File: src/rtl/aircon_mode_ctrl.sv
// aircon_mode_ctrl
// Front-panel mode controller: turns debounced button pulses into the one-hot
// mode code and turbo flag for the bar-graph display. It also handles the
// compressor restart lockout, the pending cool request that resumes on its
// own, and the turbo timer that clears itself.
module aircon_mode_ctrl #(
  parameter int RESTART_TICKS = 3,
  parameter int TURBO_TICKS   = 10,
  parameter int CNT_W         = 8
) (
  input  logic       Clk_In,
  input  logic       Rst_In,
  input  logic       Tick_In,
  input  logic       Pwr_In,
  input  logic       Up_In,
  input  logic       Down_In,
  input  logic       TurboBtn_In,
  output logic [3:0] Thermo_Out,
  output logic       Turbo_Out,
  output logic       Lock_Out,
  output logic       Pend_Out
);

  // The state encoding is the display code itself, so the state register
  // drives Thermo_Out directly.
  typedef enum logic [3:0] {
    S_OFF       = 4'b0000,
    S_LOW_FAN   = 4'b0001,
    S_HIGH_FAN  = 4'b0010,
    S_LOW_COOL  = 4'b0100,
    S_HIGH_COOL = 4'b1000
  } state_t;

  localparam logic [CNT_W-1:0] CNT_ONE     = CNT_W'(1);
  localparam logic [CNT_W-1:0] CNT_ZERO    = '0;
  localparam logic [CNT_W-1:0] RESTART_VAL = CNT_W'(RESTART_TICKS);
  localparam logic [CNT_W-1:0] TURBO_VAL   = CNT_W'(TURBO_TICKS);

  state_t           state_q, state_d;
  logic             pend_q, pend_d;
  logic             turbo_q, turbo_d;
  logic [CNT_W-1:0] lock_cnt_q, lock_cnt_d;
  logic [CNT_W-1:0] turbo_cnt_q, turbo_cnt_d;

  logic move_up;
  logic move_down;
  logic locked;
  logic cool_now;
  logic cool_next;
  logic state_change;
  logic turbo_allowed;

  // Up and Down together cancel each other out; Pwr is handled separately.
  assign move_up   = Up_In & ~Down_In;
  assign move_down = Down_In & ~Up_In;

  // Buttons see the lockout value from before the edge.
  assign locked = (lock_cnt_q != CNT_ZERO);

  assign cool_now      = (state_q == S_LOW_COOL) || (state_q == S_HIGH_COOL);
  assign cool_next     = (state_d == S_LOW_COOL) || (state_d == S_HIGH_COOL);
  assign state_change  = (state_d != state_q);
  assign turbo_allowed = (state_q == S_HIGH_FAN) || (state_q == S_HIGH_COOL);

  // Next-state and pending-request logic: Pwr, then Down, then the automatic
  // resume, then Up.
  always_comb begin
    state_d = state_q;
    pend_d  = pend_q;
    if (Pwr_In) begin
      pend_d = 1'b0;
      if (state_q == S_OFF) begin
        state_d = S_LOW_FAN;
      end else begin
        state_d = S_OFF;
      end
    end else if (move_down) begin
      pend_d = 1'b0;
      case (state_q)
        S_HIGH_COOL: state_d = S_LOW_COOL;
        S_LOW_COOL:  state_d = S_HIGH_FAN;
        S_HIGH_FAN:  state_d = S_LOW_FAN;
        default:     state_d = state_q;
      endcase
    end else if (pend_q && (state_q == S_HIGH_FAN) && !locked) begin
      // The lockout expired on an earlier edge, so the held request resumes.
      state_d = S_LOW_COOL;
      pend_d  = 1'b0;
    end else if (move_up) begin
      case (state_q)
        S_LOW_FAN:  state_d = S_HIGH_FAN;
        S_HIGH_FAN: begin
          if (locked) begin
            pend_d = 1'b1;
          end else begin
            state_d = S_LOW_COOL;
          end
        end
        S_LOW_COOL: state_d = S_HIGH_COOL;
        default:    state_d = state_q;
      endcase
    end
  end

  // Lockout counter: it is loaded when the state leaves cooling, and a load
  // wins over a tick in the same cycle.
  always_comb begin
    lock_cnt_d = lock_cnt_q;
    if (cool_now && !cool_next) begin
      lock_cnt_d = RESTART_VAL;
    end else if (Tick_In && locked) begin
      lock_cnt_d = lock_cnt_q - CNT_ONE;
    end
  end

  // Turbo flag and timer: a state change clears them. Otherwise the button
  // toggles turbo in the high modes, or else a tick runs the timer down.
  always_comb begin
    turbo_d     = turbo_q;
    turbo_cnt_d = turbo_cnt_q;
    if (state_change) begin
      turbo_d     = 1'b0;
      turbo_cnt_d = CNT_ZERO;
    end else if (TurboBtn_In && turbo_allowed) begin
      if (turbo_q) begin
        turbo_d     = 1'b0;
        turbo_cnt_d = CNT_ZERO;
      end else begin
        turbo_d     = 1'b1;
        turbo_cnt_d = TURBO_VAL;
      end
    end else if (Tick_In && (turbo_cnt_q != CNT_ZERO)) begin
      turbo_cnt_d = turbo_cnt_q - CNT_ONE;
      if (turbo_cnt_q == CNT_ONE) begin
        turbo_d = 1'b0;
      end
    end
  end

  // State, request, flag and counter registers with synchronous reset.
  always_ff @(posedge Clk_In) begin
    if (Rst_In) begin
      state_q     <= S_OFF;
      pend_q      <= 1'b0;
      turbo_q     <= 1'b0;
      lock_cnt_q  <= CNT_ZERO;
      turbo_cnt_q <= CNT_ZERO;
    end else begin
      state_q     <= state_d;
      pend_q      <= pend_d;
      turbo_q     <= turbo_d;
      lock_cnt_q  <= lock_cnt_d;
      turbo_cnt_q <= turbo_cnt_d;
    end
  end

  assign Thermo_Out = state_q;
  assign Turbo_Out  = turbo_q;
  assign Lock_Out   = locked;
  assign Pend_Out   = pend_q;

endmodule
File: config.mk
export PLATFORM = ihp-sg13g2
export DESIGN_NAME = aircon_mode_ctrl
export DESIGN_NICKNAME = d
export VERILOG_FILES = /design/src/rtl/aircon_mode_ctrl.sv
export SDC_FILE = /design/constraint.sdc
export NUM_CORES = 1
export LEC_CHECK = 0
export BUFFER_PORTS_ARGS = -buffer_cell sg13g2_buf_2
export CORE_MARGIN = 20
export CORE_UTILIZATION = 50
export CTS_CLUSTER_DIAMETER = 30
export CTS_CLUSTER_SIZE = 6
export DETAILED_ROUTE_END_ITERATION = 7
export PLACE_DENSITY = 0.72
export REMOVE_ABC_BUFFERS = 1
export SLEW_MARGIN = 10
export SYNTH_ARGS = -nofsm -noshare
export SYNTH_HDL_FRONTEND = slang
export SYNTH_SLANG_ARGS = --single-unit
File: constraint.sdc
create_clock -name Clk_In -period 1.45 [get_ports Clk_In]
set_input_delay 0.0725 -clock Clk_In [delete_from_list [all_inputs] [get_ports Clk_In]]
set_output_delay 0.0725 -clock Clk_In [all_outputs]
set_load 0.05 [all_outputs]
==> load_flow_metrics.sql <==
INSERT INTO impl_metrics (metric_group, metric, value, unit) VALUES
('timing', 'final_max_slew_viol_count', '0', ''),
('floorplanning', 'die_y', '115', 'um'),
('critical_path', 'critical-path-top-delay-family', 'simple AND/OR/NAND/NOR gates', ''),
('routing', 'highest-signal-layer', 'Metal4', ''),
('critical_path', 'cp_data_required_time', '1510', 'ps'),
('power_and_ir_drop', 'power_leakage', '145', 'nW'),
('timing', 'timing.final.setup_violations', '0', ''),
('synth', 'postSynthAreaPerCell', '14.8', 'sq um'),
('cells_and_area', 'design.final.nets', '250', ''),
('synth', 'synth_cell_types', '35', ''),
('global_routing', 'grt_pass1_vias', '1434', ''),
('global_routing', 'grt_first_pass_wirelength', '8370', 'um'),
('critical_path', 'start_kind', 'register', ''),
('power_and_ir_drop', 'sw_frac_of_total', '0.300', ''),
('timing', 'setup_total_negative_slack', '0', 'ps'),
('critical_path', 'slowest_stage', 'dfrbpq_1', ''),
('timing', 'fmax', '744', 'MHz'),
('timing', 'hold_slack', '35.5', 'ps'),
('timing', 'maxSlewHeadroom', '0.887', ''),
('synth', 'seq_area_frac_synth', '0.380', ''),
('routing', 'route.layer.metal2.wl', '2720', 'um'),
('global_routing', 'total_global_route_track_usage', '0.0540', ''),
('critical_path', 'max_stage_delay', '270', 'ps'),
('routing', 'residual_drc', '0', ''),
('cells_and_area', 'ff_latch_area', '1080', 'sq um'),
('cts', 'cts_buffers', '5', ''),
('cells_and_area', 'drive_gt1_frac', '0.152', ''),
('power_and_ir_drop', 'power.net_switching', '0.557', 'mW'),
('cts', 'number_of_cells_upsized_or_downsized_after_cts', '0', ''),
('critical_path', 'crit_fanout', '8', ''),
('critical_path', 'capture_point_of_the_worst_reg_to_reg_path', 'turbo_cnt_q[5]', ''),
('routing', 'dr_wl_metal3', '2140', 'um'),
('floorplanning', 'fp.dieW', '115', 'um'),
('floorplanning', 'floorplan.die_area', '13300', 'sq um'),
('synth', 'post_synth_inst_count', '191', ''),
('timing', 'fanout_violations', '0', ''),
('outcome', 'run_status', 'complete, no violations', ''),
('routing', 'drt_pass1_iterations', '4', ''),
('critical_path', 'rr_startpoint', 'Thermo_Out[1]', ''),
('synth', 'synth-seq-cells', '22', ''),
('floorplanning', 'design.portCount', '14', ''),
('timing', 'worst_pin_slew', '283', 'ps'),
('cells_and_area', 'antenna-diode-count', '0', ''),
('floorplanning', 'tap-cell-count', '0', ''),
('placed_design', 'dp_hpwl', '4020', 'um'),
('timing', 'timing.final.hold_violations', '0', ''),
('routing', 'drt-total-wl', '5000', 'um'),
('synth', 'yosys_warning_count', '1', ''),
('power_and_ir_drop', 'p_seq_frac', '0.526', ''),
('critical_path', 'critPathArrivalTime', '1400', 'ps'),
('routing', 'initialDrtViolationCount', '84', ''),
('timing', 'final_min_period_over_clock_period', '0.927', ''),
('critical_path', 'worst_setup_path_endpoint', 'turbo_cnt_q[5]', ''),
('cells_and_area', 'footprint_of_the_multi_input_gates', '1560', 'sq um'),
('power_and_ir_drop', 'cellPowerDensity', '578', 'nW/um^2'),
('critical_path', 'setup.reg_to_reg.worst_slack', '110', 'ps'),
('synth', 'netlist_area', '2840', 'sq um'),
('timing', 'period_needed', '1340', 'ps'),
('cts', 'tritoncts_clock_tree', 'built', ''),
('cts', 'cts.path.max_buffers', '2', ''),
('cells_and_area', 'end_of_flow_core_utilization', '0.598', ''),
('cts', 'clock-root-buffer', 'buf_4', ''),
('global_routing', 'grt_overflow', '0', ''),
('global_routing', 'grt_start_max_net_pins', '9', ''),
('routing', 'route.detailed.vias_per_inst', '6.01', ''),
('cells_and_area', 'fillerInstances', '307', ''),
('flow_run', 'maxcap_violations', '0', ''),
('critical_path', 'timing.critical_path.cells', 'or3_1, o21ai_1, a21o_1, nor4_1, o21ai_1, buf_2, nor4_2', ''),
('cts', 'htreeDepth', '2', ''),
('critical_path', 'cp.depth', '7', ''),
('critical_path', 'crit_start', 'Thermo_Out[1]', '');
[cell usage after synthesis]
cell type  number  area share
xnor2_1         5       0.026
nor3_1         11       0.035
nand3_1         3      0.0096
nand4_1         1      0.0038
nand2b_1        9       0.029
nor4_1          9       0.035
inv_2           1      0.0026
nand2_1        11       0.028
o21ai_1        14       0.045
or3_1           3       0.013
dfrbpq_1       22        0.38
buf_1           2      0.0051
and3_1          3       0.013
nor2_1         16       0.041
nor2b_1         7       0.022
a221oi_1        3       0.015
inv_1           9       0.017
buf_8           3       0.025
nor2b_2         1      0.0045
and2_2          1      0.0038
and2_1          5       0.016
nor3_2          4       0.023
a21oi_1        17       0.054
a22oi_1         2      0.0077
a21o_1          6       0.027
nor4_2          6       0.046
tiehi           1      0.0026
buf_4           3       0.015
nor2_2          2      0.0077
buf_2           1      0.0032
nand3b_1        1      0.0045
xor2_1          2       0.010
mux2_2          1      0.0070
or4_1           1      0.0051
or2_1           5       0.016
[placed cells by master (no fill, tap or decap), drive strengths merged]
master | Yosys | layout
nor2 | 18 | 18
tiehi | 1 | 22
a22oi | 2 | 2
buf | 9 | 38
inv | 10 | 12
nor3 | 15 | 15
nand3 | 3 | 3
nand2b | 9 | 9
a21oi | 17 | 17
dfrbpq | 22 | 22
nand4 | 1 | 1
nand2 | 11 | 11
o21ai | 14 | 14
or3 | 3 | 3
nor2b | 8 | 8
nand3b | 1 | 1
and3 | 3 | 3
nor4 | 15 | 15
xor2 | 2 | 2
or2 | 5 | 5
and2 | 6 | 6
a21o | 6 | 6
a221oi | 3 | 3
mux2 | 1 | 1
xnor2 | 5 | 5
or4 | 1 | 1
[cell families (layout without fill, tap and decap cells)]
kind of cell | after synthesis | after routing | share of synthesized area
AND/OR/NAND/NOR | 99 | 99 | 0.357
AO/OA/AOI/OAI | 42 | 42 | 0.149
flip-flops | 22 | 22 | 0.380
buffers and inverters | 19 | 50 | 0.0685
XOR/XNOR | 7 | 7 | 0.0358
other | 1 | 22 | 0.00256
multiplexers | 1 | 1 | 0.00704
[metrics by stage]
step	total power, mW	std cells	setup WS, ps	instance area, sq um
2_1_floorplan	1.42	203	4.81	2850
3_3_place_gp	1.57	234	50.4	3120
3_5_place_dp	1.58	234	15.0	3120
4_1_cts	1.86	243	108	3220
5_1_grt	1.96	243	14.0	3220
6_report	1.86	243	107	3220
[per-layer routing]
layer / vias to the layer above / GRT usage
Metal1: 771 / -
Metal4: 0 / 0.00106
Metal5: - / 0
Metal3: 34 / 0.0827
Metal2: 656 / 0.140
[layout make-up]
| class | instances | area share |
|---|---|---|
| multi-input combinational | 149 | 0.484 |
| sequential | 22 | 0.335 |
| timing repair buffer | 33 | 0.0880 |
| tie | 22 | 0.0496 |
| clock buffer | 5 | 0.0226 |
| inverter | 10 | 0.0175 |
| clock inverter | 2 | 0.00338 |
[worst min-delay path by stage]
stage | from | endpoint | slack [ps] | depth (start not counted)
floorplan | Rst_In | Thermo_Out[0] | 130 | 1
global placement | Pwr_In | Pend_Out | 230 | 2
detailed placement | Pwr_In | Pend_Out | 240 | 2
CTS | Pwr_In | Pend_Out | 30 | 2
global route | Pwr_In | Pend_Out | 20 | 2
finish | Pwr_In | Pend_Out | 40 | 2
[sequential cells by signal, summed over array words and instances, names as in the netlist]
name and flops:
lock_cnt_q 8, turbo_cnt_q 8, Thermo_Out 4, Pend_Out 1, Turbo_Out 1
[power by group through the flow]
stage / sequential, mW / combinational, mW / clock, mW
2_1_floorplan: 0.992 / 0.428 / 0
3_3_place_gp: 0.985 / 0.582 / 0
6_report: 0.979 / 0.611 / 0.271
3_5_place_dp: 0.988 / 0.596 / 0
5_1_grt: 0.984 / 0.670 / 0.309
4_1_cts: 0.977 / 0.605 / 0.283
[what timing repair did]
action	in CTS	in global routing
setup buffers	2	0
hold buffers	0	0
endpoints found under the setup margin	2	0
No activity file was read; power rests on OpenSTA's default activity.
